`src/rtl/rr_arbiter_4_v_pkg.sv`:
```
// Shared types and constants for the 4-way round-robin arbiter.
// Imported by the picker and the top-level FSM.
package rr_arbiter_4_v_pkg;

   localparam int NUM_REQ  = 4;
   localparam int REQ_ID_W = 2;

   typedef enum logic {
      ST_IDLE  = 1'b0,
      ST_GRANT = 1'b1
   } state_e;

   function automatic logic [NUM_REQ-1:0] onehot4(
      input logic [REQ_ID_W-1:0] id
   );
      return NUM_REQ'(1) << id;
   endfunction

endpackage

```
`src/rtl/rr_arbiter_4_v_pick.sv`:
```
// Combinational rotating priority picker: first set request
// at or after ptr, wrapping modulo 4.
module rr_pick_4_v
   import rr_arbiter_4_v_pkg::*;
(
   input  logic [NUM_REQ-1:0]  req,
   input  logic [REQ_ID_W-1:0] ptr,
   output logic [REQ_ID_W-1:0] id,
   output logic                any
);

   logic [NUM_REQ-1:0]  rot;
   logic [REQ_ID_W-1:0] enc;

   // rot[i] = req[(i + ptr) mod 4]
   assign rot = NUM_REQ'({req, req} >> ptr);

   always_comb begin
      enc = '0;
      priority case (1'b1)
         rot[0]:  enc = 2'd0;
         rot[1]:  enc = 2'd1;
         rot[2]:  enc = 2'd2;
         rot[3]:  enc = 2'd3;
         default: enc = 2'd0;
      endcase
   end

   assign id  = enc + ptr;
   assign any = |req;

endmodule

```
`src/rtl/rr_arbiter_4_v.sv`:
```
// Four-requester round-robin arbiter with registered, held grant
// and an optional hold timeout that reclaims the resource.
module rr_arbiter_4_v
   import rr_arbiter_4_v_pkg::*;
#(
   parameter int MAX_HOLD = 16,
   parameter int CNT_W    = 5
)
(
   input  logic                i_clk,
   input  logic                i_rst_n,
   input  logic                i_en,
   input  logic [NUM_REQ-1:0]  i_req,
   output logic [NUM_REQ-1:0]  o_gnt,
   output logic [REQ_ID_W-1:0] o_gnt_id,
   output logic                o_valid,
   output logic                o_timeout
);

   localparam logic [CNT_W-1:0] HOLD_LAST =
      CNT_W'((MAX_HOLD > 0) ? MAX_HOLD - 1 : 0);
   localparam logic [CNT_W-1:0] CNT_MAX = '1;

   state_e              state_q, state_d;
   logic [REQ_ID_W-1:0] ptr_q, ptr_d;
   logic [CNT_W-1:0]    cnt_q, cnt_d;
   logic [NUM_REQ-1:0]  gnt_q, gnt_d;
   logic [REQ_ID_W-1:0] gnt_id_q, gnt_id_d;
   logic                timeout_q, timeout_d;

   logic [REQ_ID_W-1:0] pick_id;
   logic                pick_any;
   logic                owner_req;
   logic                hold_expired;

   rr_pick_4_v u_pick (
      .req (i_req),
      .ptr (ptr_q),
      .id  (pick_id),
      .any (pick_any)
   );

   assign owner_req    = i_req[gnt_id_q];
   assign hold_expired = (MAX_HOLD != 0) && (cnt_q == HOLD_LAST);

   always_comb begin
      state_d   = state_q;
      ptr_d     = ptr_q;
      cnt_d     = cnt_q;
      gnt_d     = gnt_q;
      gnt_id_d  = gnt_id_q;
      timeout_d = 1'b0;
      unique case (state_q)
         ST_IDLE: begin
            if (i_en && pick_any) begin
               state_d  = ST_GRANT;
               gnt_d    = onehot4(pick_id);
               gnt_id_d = pick_id;
               cnt_d    = '0;
            end
         end
         ST_GRANT: begin
            // Any release advances ptr past the owner for fairness
            if (!owner_req || hold_expired) begin
               state_d   = ST_IDLE;
               gnt_d     = '0;
               ptr_d     = gnt_id_q + 2'd1;
               timeout_d = owner_req;
            end else if (cnt_q != CNT_MAX) begin
               cnt_d = cnt_q + 1'b1;
            end
         end
         default: begin
            state_d = ST_IDLE;
            gnt_d   = '0;
         end
      endcase
   end

   always_ff @(posedge i_clk or negedge i_rst_n) begin
      if (!i_rst_n) begin
         state_q   <= ST_IDLE;
         ptr_q     <= '0;
         cnt_q     <= '0;
         gnt_q     <= '0;
         gnt_id_q  <= '0;
         timeout_q <= 1'b0;
      end else begin
         state_q   <= state_d;
         ptr_q     <= ptr_d;
         cnt_q     <= cnt_d;
         gnt_q     <= gnt_d;
         gnt_id_q  <= gnt_id_d;
         timeout_q <= timeout_d;
      end
   end

   assign o_gnt     = gnt_q;
   assign o_gnt_id  = gnt_id_q;
   assign o_valid   = (state_q == ST_GRANT);
   assign o_timeout = timeout_q;

endmodule

```
`config.mk`:
```
export PLATFORM = ihp-sg13g2
export DESIGN_NAME = rr_arbiter_4_v
export DESIGN_NICKNAME = d
export VERILOG_FILES = /design/src/rtl/rr_arbiter_4_v_pkg.sv /design/src/rtl/rr_arbiter_4_v_pick.sv /design/src/rtl/rr_arbiter_4_v.sv
export SDC_FILE = /design/constraint.sdc
export NUM_CORES = 1
export LEC_CHECK = 0
export BUFFER_PORTS_ARGS = -buffer_cell sg13g2_buf_2
export CORE_AREA = 22 22 85 88
export CTS_CLUSTER_SIZE = 6
export DETAILED_ROUTE_END_ITERATION = 12
export DIE_AREA = 0 0 107 110
export PLACE_DENSITY = 0.58
export SYNTH_ARGS = -nofsm -noshare
export SYNTH_HDL_FRONTEND = slang
export SYNTH_SLANG_ARGS = --single-unit
```
`constraint.sdc`:
```
create_clock -name i_clk -period 3.2 [get_ports i_clk]
set_clock_uncertainty 0.15 [all_clocks]
set_input_delay 0.16 -clock i_clk [delete_from_list [all_inputs] [get_ports i_clk]]
set_output_delay 0.16 -clock i_clk [all_outputs]
set_load 0.01 [all_outputs]
```
==> qor.txt, run 1 <==
CP arrival: 1130 ps
Pre-CTS WS: 1870 ps
Initial Util: 0.379
Startpoint types: flip-flop
Clk Tree Root Cell: buf_2
Combinational family with the most area after synthesis: simple AND/OR/NAND/NOR gates
Residual DRC: 0
Final Hold Viols: 0
Compound-Gate Fraction of Synth Area: 0.160
Setup Buffers After CTS: 0
Slew Viols, Final: 0
Die Width: 107 um
Hold WS: 80.3 ps
Syn Area/Cell: 15.9 um^2
Share of cells above drive strength 1: 0.188
XOR/XNOR share of the synthesized area: 0.00949
GRT Metal3 Usage: 0.0541
Netlist cell types: 22
Yosys top cell by area: dfrbpq_1
Vias: 732
RSZ-0062 raised after global routing: false
Buffers on Ports: 14
Cell area after layout: 1680 um^2
Slew @ Worst Pin: 236 ps
CTS tree: built
Slew HR: 0.906
Placed cells: 111
I/O pin cnt: 15
Setup violators final: 0
Net Sw Frac: 0.294
Worst-path maximum fanout: 5
Maximum clock frequency: 820 MHz
Clk slew on worst S/H paths: 50 ps
Simple logic cell fraction of the synthesized area: 0.260
Synth Cell Area: 1530 um^2
Register share of total power: 0.585
CP endpoint kind: flip-flop
Placer's final routability congestion estimate: 0.477
Via density: 6.26
Clock Latency Late Sink: 180 ps
Status: complete, no violations
Final critical-path share of the clock period: 0.381
Synth area leaders: dfrbpq_1 48%, o21ai_1 9.5%, nand2_1 5.7%
Antenna cell count: 0
Share of the synthesized area in the top cell type: 0.480
Comb power frac: 0.306
GRT Metal4 Usage: 0
Routed WL per cell: 23.1 um
Top post-synthesis cells by count: 16 x o21ai_1, 15 x dfrbpq_1, 12 x nand2_1, 12 x nor2_1, 7 x nor2b_1
Total grt overflow: 0
Sequential element share of the synthesized area: 0.480
Num CTS Buffers: 5
Area growth syn-to-layout: 9.96%
Die height: 110 um
VDD IR max: 2.14 mV
CTS Sinks: 15
PnR worst setup slack: 1980 ps
Maximum capacitance violations: 0
Pwr per Cell Area: 403 nW/um^2
Cts-stage hold buffer count: 0
Yosys Warn Count: 1
Layout Cells excl Fill: 117
Drt initial violations: 105
Internal power: 0.000479 W
H-tree levels: 2
Cts repair resizes: 0
Max-fanout violation count: 0
Core Region: 4040 um^2
Routed Antenna Nets: 0
Clock power frac: 0.109
Metal2 usage: 0.0911
Number of synthesized register bits: 15
Full die area: 11800 um^2
Req. time, crit path: 3110 ps
Setup_tns: 0 ps
Largest net degree at the start of global routing: 9
Tapcells: 0
Synthesized Nets: 103
Minimum clock period after layout: 1220 ps
Sw Pwr: 0.000199 W
Main synth FF type: dfrbpq_1
Total GRT Usage: 0.0353
Vias in the first global route: 709
Pleak: 153 nW
Hold Crit Class: primary input to async pin
Routed wire length: 2.70 mm
Pre-antenna DRT Iters: 4
Top-count cell post-synth: o21ai_1
Post-layout net count: 125
Standard-cell rows: 17
First-pass GRT wire length: 4.39 mm
Gr busiest metal: Metal2
Post-DP HPWL: 2.13 mm
Post-synthesis mux area share: 0.0486
CP Class: flip-flop to flip-flop
Clock Path Buffers: 2
Post-Syn Instances: 96
Post-DP Area: 1630 um^2
Antenna violations before repair: 0
placed cells by master (no fill, tap or decap):
master / n
mux4_1: 1
nand2b_1: 2
nand2_1: 12
mux2_1: 2
inv_1: 4
a21oi_2: 1
nand2_2: 1
nor2_1: 12
a22oi_1: 1
a21o_1: 3
and2_1: 3
nand4_1: 2
o21ai_1: 16
nor2b_1: 7
dfrbpq_1: 15
buf_2: 19
buf_1: 3
nor2b_2: 1
a21oi_1: 4
or4_1: 1
xor2_1: 1
nor3_1: 5
nand3_1: 1
stage by stage:
stage	utilization	total power, W
floorplan	-	0.000542
detailed placement	0.404	0.000610
CTS	0.416	0.000682
finish	0.416	0.000678
global route	0.416	0.000724
global placement	0.404	0.000608
final cells by class:
cell class | instances | area (um^2)
fillers | 262 | 2360
flip-flops and latches | 15 | 735
multi-input cells | 76 | 731
repair buffers | 17 | 149
clock buffers | 5 | 45.4
inverters | 3 | 16.3
clock inverters | 1 | 5.44
worst paths after layout:
check | from | endpoint | slack (ps) | cells past startpoint
setup reg to reg | o_gnt_id[0] | ptr_q[1] | 1980 | 5
setup / recovery | o_gnt_id[0] | ptr_q[1] | 1980 | 5
min in group i_clk | o_gnt[2] | o_gnt[2] | 140 | 2
hold reg to reg | o_gnt[2] | o_gnt[2] | 140 | 2
hold / removal | i_rst_n | o_gnt[1] | 80 | 1
max in group asynchronous | i_rst_n | o_valid | 2510 | 2
cell families (layout without fill, tap and decap cells):
| logic type | count (synthesis) | count (layout) |
|---|---|---|
| XOR/XNOR | 1 | 1 |
| flip-flops | 15 | 15 |
| buffers and inverters | 5 | 26 |
| AND/OR/NAND/NOR | 47 | 47 |
| AO/OA/AOI/OAI | 25 | 25 |
| multiplexers | 3 | 3 |
critical path, cell delays in order (launching register included):
cell      delay [ps]
dfrbpq_1         270
mux4_1           320
o21ai_1           90
nand2_1          140
nor2_1            80
a21oi_1           40
flip-flops by register name, indices dropped and copies added (netlist names):
| register | cells |
|---|---|
| o_valid | 1 |
| o_gnt | 4 |
| o_timeout | 1 |
| o_gnt_id | 2 |
| cnt_q | 5 |
| ptr_q | 2 |
power groups by stage:
stage	Combinational (W)	Sequential, W	Clock (W)
2_1_floorplan	0.000145	0.000396	0
3_3_place_gp	0.000208	0.000401	0
3_5_place_dp	0.000210	0.000400	0
4_1_cts	0.000209	0.000397	0.0000755
5_1_grt	0.000236	0.000403	0.0000849
6_report	0.000208	0.000397	0.0000739
layer usage:
metal | wire [um] | part of all wire
Metal4 | 69 | 0.026
Metal5 | 6 | 0.0022
Metal3 | 1160 | 0.43
Metal2 | 1470 | 0.54
Note: power is estimated with default switching activity, not from simulation.
==> run 2: changes to the inputs <==
--- a/config.mk
+++ b/config.mk
@@ -10,7 +10,7 @@
 export CTS_CLUSTER_SIZE = 6
 export DETAILED_ROUTE_END_ITERATION = 12
 export DIE_AREA = 0 0 107 110
-export PLACE_DENSITY = 0.58
+export PLACE_DENSITY = 0.61
 export SYNTH_ARGS = -nofsm -noshare
 export SYNTH_HDL_FRONTEND = slang
 export SYNTH_SLANG_ARGS = --single-unit
==> constraint.sdc (replaced) <==
create_clock -name i_clk -period 1.1 [get_ports i_clk]
set_clock_uncertainty 0.15 [all_clocks]
set_input_delay 0.055 -clock i_clk [delete_from_list [all_inputs] [get_ports i_clk]]
set_output_delay 0.055 -clock i_clk [all_outputs]
set_load 0.01 [all_outputs]
==> qor.txt, run 2 (same netlist as run 1, synthesis figures left out) <==
Status: complete, no violations
Area occupied by multi-input gates: 751 um^2 (+2.7%)
Antenna cell count: 0 (unchanged)
Startpoint types: flip-flop
Clock power frac: 0.112 (+0.003)
Register share of total power: 0.511 (-0.074)
Wire length on Metal4: 105 um (+52%)
I/O pin cnt: 15 (unchanged)
Maximum clock frequency: 913 MHz (+11%)
Setup violators final: 0 (unchanged)
Wire length on Metal2: 1.79 mm (+22%)
Clk Tree Root Cell: buf_2
Antenna violations before repair: 0 (unchanged)
Placer's final routability congestion estimate: 0.485 (+1.6%)
Worst-path maximum fanout: 4 (-1)
CP Class: flip-flop to flip-flop
Pwr per Cell Area: 1140 nW/um^2 (+180%)
Hold Crit Class: primary input to flip-flop
Clock Path Buffers: 2 (unchanged)
Comb power frac: 0.377 (+0.071)
Maximum capacitance violations: 0 (unchanged)
Routed WL per cell: 22.5 um (-2.7%)
CTS tree: built
Clock Latency Late Sink: 180 ps (about the same)
Die height: 110 um (unchanged)
Largest net degree at the start of global routing: 9 (unchanged)
R2R depth: 4 (-1)
Crit-path cells: mux4_1, o21ai_1, a21oi_2, a21o_1
Cell area after layout: 1900 um^2 (+13%)
Die Width: 107 um (unchanged)
CTS Sinks: 15 (unchanged)
Pleak: 139 nW (-9.2%)
Net Sw Frac: 0.299 (+0.00578)
Post-DP Area: 1720 um^2 (+5.5%)
Post-layout net count: 147 (+18%)
Vias: 805 (+10%)
Slew @ Worst Pin: 174 ps (-61.6 ps)
Residual DRC: 0 (unchanged)
Initial Util: 0.379 (unchanged)
Final Hold Viols: 0 (unchanged)
Fillcell total: 266 (+1.5%)
Full die area: 11800 um^2 (unchanged)
Slew Viols, Final: 0 (unchanged)
Req. time, crit path: 1020 ps (-2090 ps)
H-tree levels: 2 (unchanged)
Area growth syn-to-layout: 24.0%
Worst r2r src: o_gnt_id[0]
Drt initial violations: 75 (-29%)
Final Util: 0.469 (+0.0530)
Via density: 5.71 (-8.7%)
Sw Pwr: 0.000645 W (+220%)
Max Used Layer: Metal4
Routed Antenna Nets: 0 (unchanged)
Tapcells: 0 (unchanged)
Most common cell after layout, fill and taps aside: buf_1
Num CTS Buffers: 5 (unchanged)
Minimum clock period after layout: 1100 ps (-124 ps)
Worst setup path endpoint: o_gnt[1]
Share of cells above drive strength 1: 0.241 (+0.0531)
Total grt overflow: 0 (unchanged)
Buffers on Ports: 14 (unchanged)
R2R setup slack: 5 ps (-1980 ps)
CP arrival: 1020 ps (-110 ps)
Total GRT Usage: 0.0401 (+0.00476)
Vias in the first global route: 799 (+13%)
Standard-cell rows: 17 (unchanged)
Final critical-path share of the clock period: 0.995 (+0.615)
WL Metal3: 1.28 mm (+10%)
VDD IR max: 6.69 mV (+210%)
Post-DP HPWL: 2.35 mm (+10%)
Crit path launch: o_gnt_id[0]
Max FFs per register: 5 (unchanged)
Internal power: 0.00151 W (+220%)
Routed wire length: 3.17 mm (+17%)
Largest Register: cnt_q
CP max-delay cell: mux4_1
Reg-to-reg critical path endpoint: o_gnt[1]
Pre-antenna DRT Iters: 4 (unchanged)
RSZ-0062 raised after global routing: true
Core Region: 4040 um^2 (unchanged)
Critical path's largest stage delay: 260 ps (-60 ps)
Register area: 744 um^2 (+1.2%)
Clk slew on worst S/H paths: 60 ps (about the same)
Most frequent cells in the layout: 25 x buf_1, 20 x buf_2, 16 x o21ai_1, 11 x nor2_1
Slew HR: 0.930 (+0.0246)
Max-fanout violation count: 0 (unchanged)
CP endpoint kind: flip-flop
First-pass GRT wire length: 4.98 mm (+13%)
## run 2: area by class of cell
type	count	share of cell area
Inverter	3	0.00861
Sequential cell	15	0.392
Clock inverter	1	0.00287
Multi-Input combinational cell	76	0.396
Clock buffer	7	0.0316
Timing Repair Buffer	39	0.168
## run 2: what timing repair did
| action | 4_1_cts | 5_1_grt |
|---|---|---|
| pin swaps | 1 | 9 |
| hold buffers | 1 | 0 |
| gates resized for setup | 0 | 10 |
| setup endpoints to repair | 2 | 9 |
| setup buffers | 1 | 8 |
| hold endpoints to repair | 4 | 0 |
## run 2: worst max-delay path, delay by kind of cell (launching register included)
family,cells,cell delay (ps)
AO/OA/AOI/OAI,3,360
multiplexers,1,260
flip-flops,1,200
## run 2: layer usage
| layer | vias up | GRT usage |
|---|---|---|
| Metal1 | 432 | - |
| Metal4 | 0 | 0.00163 |
| Metal2 | 352 | 0.106 |
| Metal3 | 21 | 0.0583 |
| Metal5 | - | 0 |
## run 2: power by group through the flow
stage / registers (W) / logic, W / clock network, W
detailed placement: 0.00110 / 0.000742 / 0
CTS: 0.00109 / 0.000755 / 0.000249
floorplan: 0.00116 / 0.000422 / 0
finish: 0.00110 / 0.000813 / 0.000241
global route: 0.00111 / 0.000907 / 0.000272
global placement: 0.00110 / 0.000724 / 0
## run 2: worst min path at each step
stage            start  endpoint  slack [ps]  cells past startpoint
3_5_place_dp   i_rst_n  o_gnt[2]         130                      1
4_1_cts           i_en   o_valid          50                      4
3_3_place_gp   i_rst_n  o_gnt[2]         120                      1
6_report          i_en   o_valid          40                      4
2_1_floorplan  i_rst_n  cnt_q[0]           2                      0
5_1_grt           i_en   o_valid          40                      4
## run 2: stage by stage
step                cells  TNS, ps  hold WS, ps  total power (W)  worst slack, ps
floorplan              96        0         2.01          0.00158             39.3
global placement      123        0          122          0.00182             28.3
detailed placement    123        0          125          0.00184             4.88
CTS                   133        0         50.2          0.00209             1.09
global route          141     -347         36.4          0.00229            -75.5
finish                141        0         41.8          0.00215             4.99
==> run 3: changes to the inputs <==
--- a/config.mk
+++ b/config.mk
@@ -10,7 +10,9 @@
 export CTS_CLUSTER_SIZE = 6
 export DETAILED_ROUTE_END_ITERATION = 12
 export DIE_AREA = 0 0 107 110
+export MAX_ROUTING_LAYER = Metal4
 export PLACE_DENSITY = 0.61
+export SLEW_MARGIN = 20
 export SYNTH_ARGS = -nofsm -noshare
 export SYNTH_HDL_FRONTEND = slang
 export SYNTH_SLANG_ARGS = --single-unit
==> qor.txt, run 3 (same netlist as run 1, synthesis figures left out) <==
I/O pin cnt: 15 (unchanged)
Most frequent cells in the layout: 25 x buf_1, 20 x buf_2, 16 x o21ai_1, 11 x nor2_1
Slew Viols, Final: 0 (unchanged)
Status: complete, no violations
Register area: 744 um^2 (unchanged)
Hold Crit Class: primary input to flip-flop
Critical path's largest stage delay: 260 ps (about the same)
Largest Register: cnt_q
Pwr per Cell Area: 1130 nW/um^2 (-0.19%)
Vias: 804 (-0.12%)
Clock Path Buffers: 2 (unchanged)
Routed wire length: 3.17 mm (about the same)
Max FFs per register: 5 (unchanged)
Maximum clock frequency: 913 MHz (about the same)
Standard-cell rows: 17 (unchanged)
Routed Antenna Nets: 0 (unchanged)
Routed WL per cell: 22.5 um (about the same)
Post-DP HPWL: 2.35 mm (unchanged)
Tapcells: 0 (unchanged)
CP arrival: 1020 ps (about the same)
R2R depth: 4 (unchanged)
CP Class: flip-flop to flip-flop
Die Width: 107 um (unchanged)
Area growth syn-to-layout: 24.0% (unchanged)
Post-layout net count: 147 (unchanged)
Initial Util: 0.379 (unchanged)
Via density: 5.70 (-0.12%)
Final Hold Viols: 0 (unchanged)
Clock Latency Late Sink: 180 ps (about the same)
Antenna violations before repair: 0 (unchanged)
PnR worst setup slack: 4.23 ps (-0.756 ps)
Buffers on Ports: 14 (unchanged)
Crit path depth: 4 (unchanged)
CP endpoint kind: flip-flop
Full die area: 11800 um^2 (unchanged)
Placed cells: 123 (unchanged)
VDD IR max: 6.67 mV (-0.39%)
Residual DRC: 0 (unchanged)
Clk Tree Root Cell: buf_2
Setup_tns: 0 ps (unchanged)
Final critical-path share of the clock period: 0.996 (about the same)
Area occupied by multi-input gates: 751 um^2 (unchanged)
Startpoint types: flip-flop
Core Region: 4040 um^2 (unchanged)
H-tree levels: 2 (unchanged)
Layout Cells excl Fill: 141 (unchanged)
CP top delay family: compound AO/OA/AOI/OAI gates
Total grt overflow: 0 (unchanged)
Minimum clock period after layout: 1100 ps (+0.756 ps)
Clk slew on worst S/H paths: 50 ps (about the same)
RSZ-0062 raised after global routing: true
Hold depth: 4 (unchanged)
Pre-CTS WS: 4.88 ps (unchanged)
CTS Sinks: 15 (unchanged)
CTS tree: built
Total GRT Usage: 0.0555 (+0.0154)
Most common cell after layout, fill and taps aside: buf_1
Largest net degree at the start of global routing: 9 (unchanged)
Antenna cell count: 0 (unchanged)
Slew @ Worst Pin: 175 ps (+0.249 ps)
Req. time, crit path: 1020 ps (about the same)
Die height: 110 um (unchanged)
Worst-path maximum fanout: 4 (unchanged)
Final Util: 0.469 (unchanged)
Drt initial violations: 76 (+1.3%)
Share of cells above drive strength 1: 0.241 (unchanged)
CP max-delay cell: mux4_1
Vias in the first global route: 801 (+0.25%)
Pre-antenna DRT Iters: 4 (unchanged)
Crit path buffers/inverters: 0 (unchanged)
Placer's final routability congestion estimate: 0.600 (+24%)
Num CTS Buffers: 5 (unchanged)
Hold WS: 42.0 ps (+0.165 ps)
Pleak: 139 nW (unchanged)
Max-fanout violation count: 0 (unchanged)
Setup violators final: 0 (unchanged)
Fillcell total: 266 (unchanged)
Slew HR: 0.930 (about the same)
Crit-path cells: mux4_1, o21ai_1, a21oi_2, a21o_1
Maximum capacitance violations: 0 (unchanged)
First-pass GRT wire length: 4.98 mm (+0.14%)
[run 3: cell counts in the layout (fill, tap and decap cells not counted)]
No cell type changed its count.
[run 3: final timing paths]
| check | from | end | slack [ps] |
|---|---|---|---|
| setup reg to reg | o_gnt_id[0] | o_gnt[1] | 4 |
| max in group asynchronous | i_rst_n | o_timeout | 260 |
| min in group asynchronous | i_rst_n | o_gnt[1] | 300 |
| hold / removal | i_en | o_valid | 40 |
| hold reg to reg | o_gnt[0] | o_gnt[0] | 140 |
| setup / recovery | o_gnt_id[0] | o_gnt[1] | 4 |
[run 3: layer usage]
layer,routed length (um),share of wire,global-route usage
Metal5,0,0,-
Metal3,1290,0.41,0.0583
Metal2,1750,0.55,0.106
Metal4,136,0.043,0.00163
[run 3: cell type report]
| cell class | instances | area share |
|---|---|---|
| flip-flops and latches | 15 | 0.392 |
| clock inverters | 1 | 0.00287 |
| repair buffers | 39 | 0.168 |
| inverters | 3 | 0.00861 |
| clock buffers | 7 | 0.0316 |
| multi-input cells | 76 | 0.396 |
[run 3: what timing repair did]
action | CTS | global route
pin swaps | 1 | 9
setup buffers | 1 | 8
hold buffers | 1 | 0
resized for setup | 0 | 10
endpoints found under the setup margin | 2 | 9
endpoints found under the hold margin | 4 | 0
[run 3: per-stage QoR]
stage                     cell area [um^2]  power, W
after floorplan                       1530   0.00158
after global placement                1720   0.00182
after detailed placement              1720   0.00184
after CTS                             1810   0.00209
after global routing                  1900   0.00229
final                                 1900   0.00215
[run 3: worst reg2reg max path, stage by stage, from the launching register on]
cell and delay (ps):
dfrbpq_2 200, mux4_1 260, o21ai_1 100, a21oi_2 130, a21o_1 140
[run 3: where the power goes]
part | switching (W) | total, W | internal [W]
Sequential | 0.0000728 | 0.00110 | 0.00103
Combinational | 0.000441 | 0.000811 | 0.000370
Clock | 0.000127 | 0.000240 | 0.000113
Total | 0.000641 | 0.00215 | 0.00151
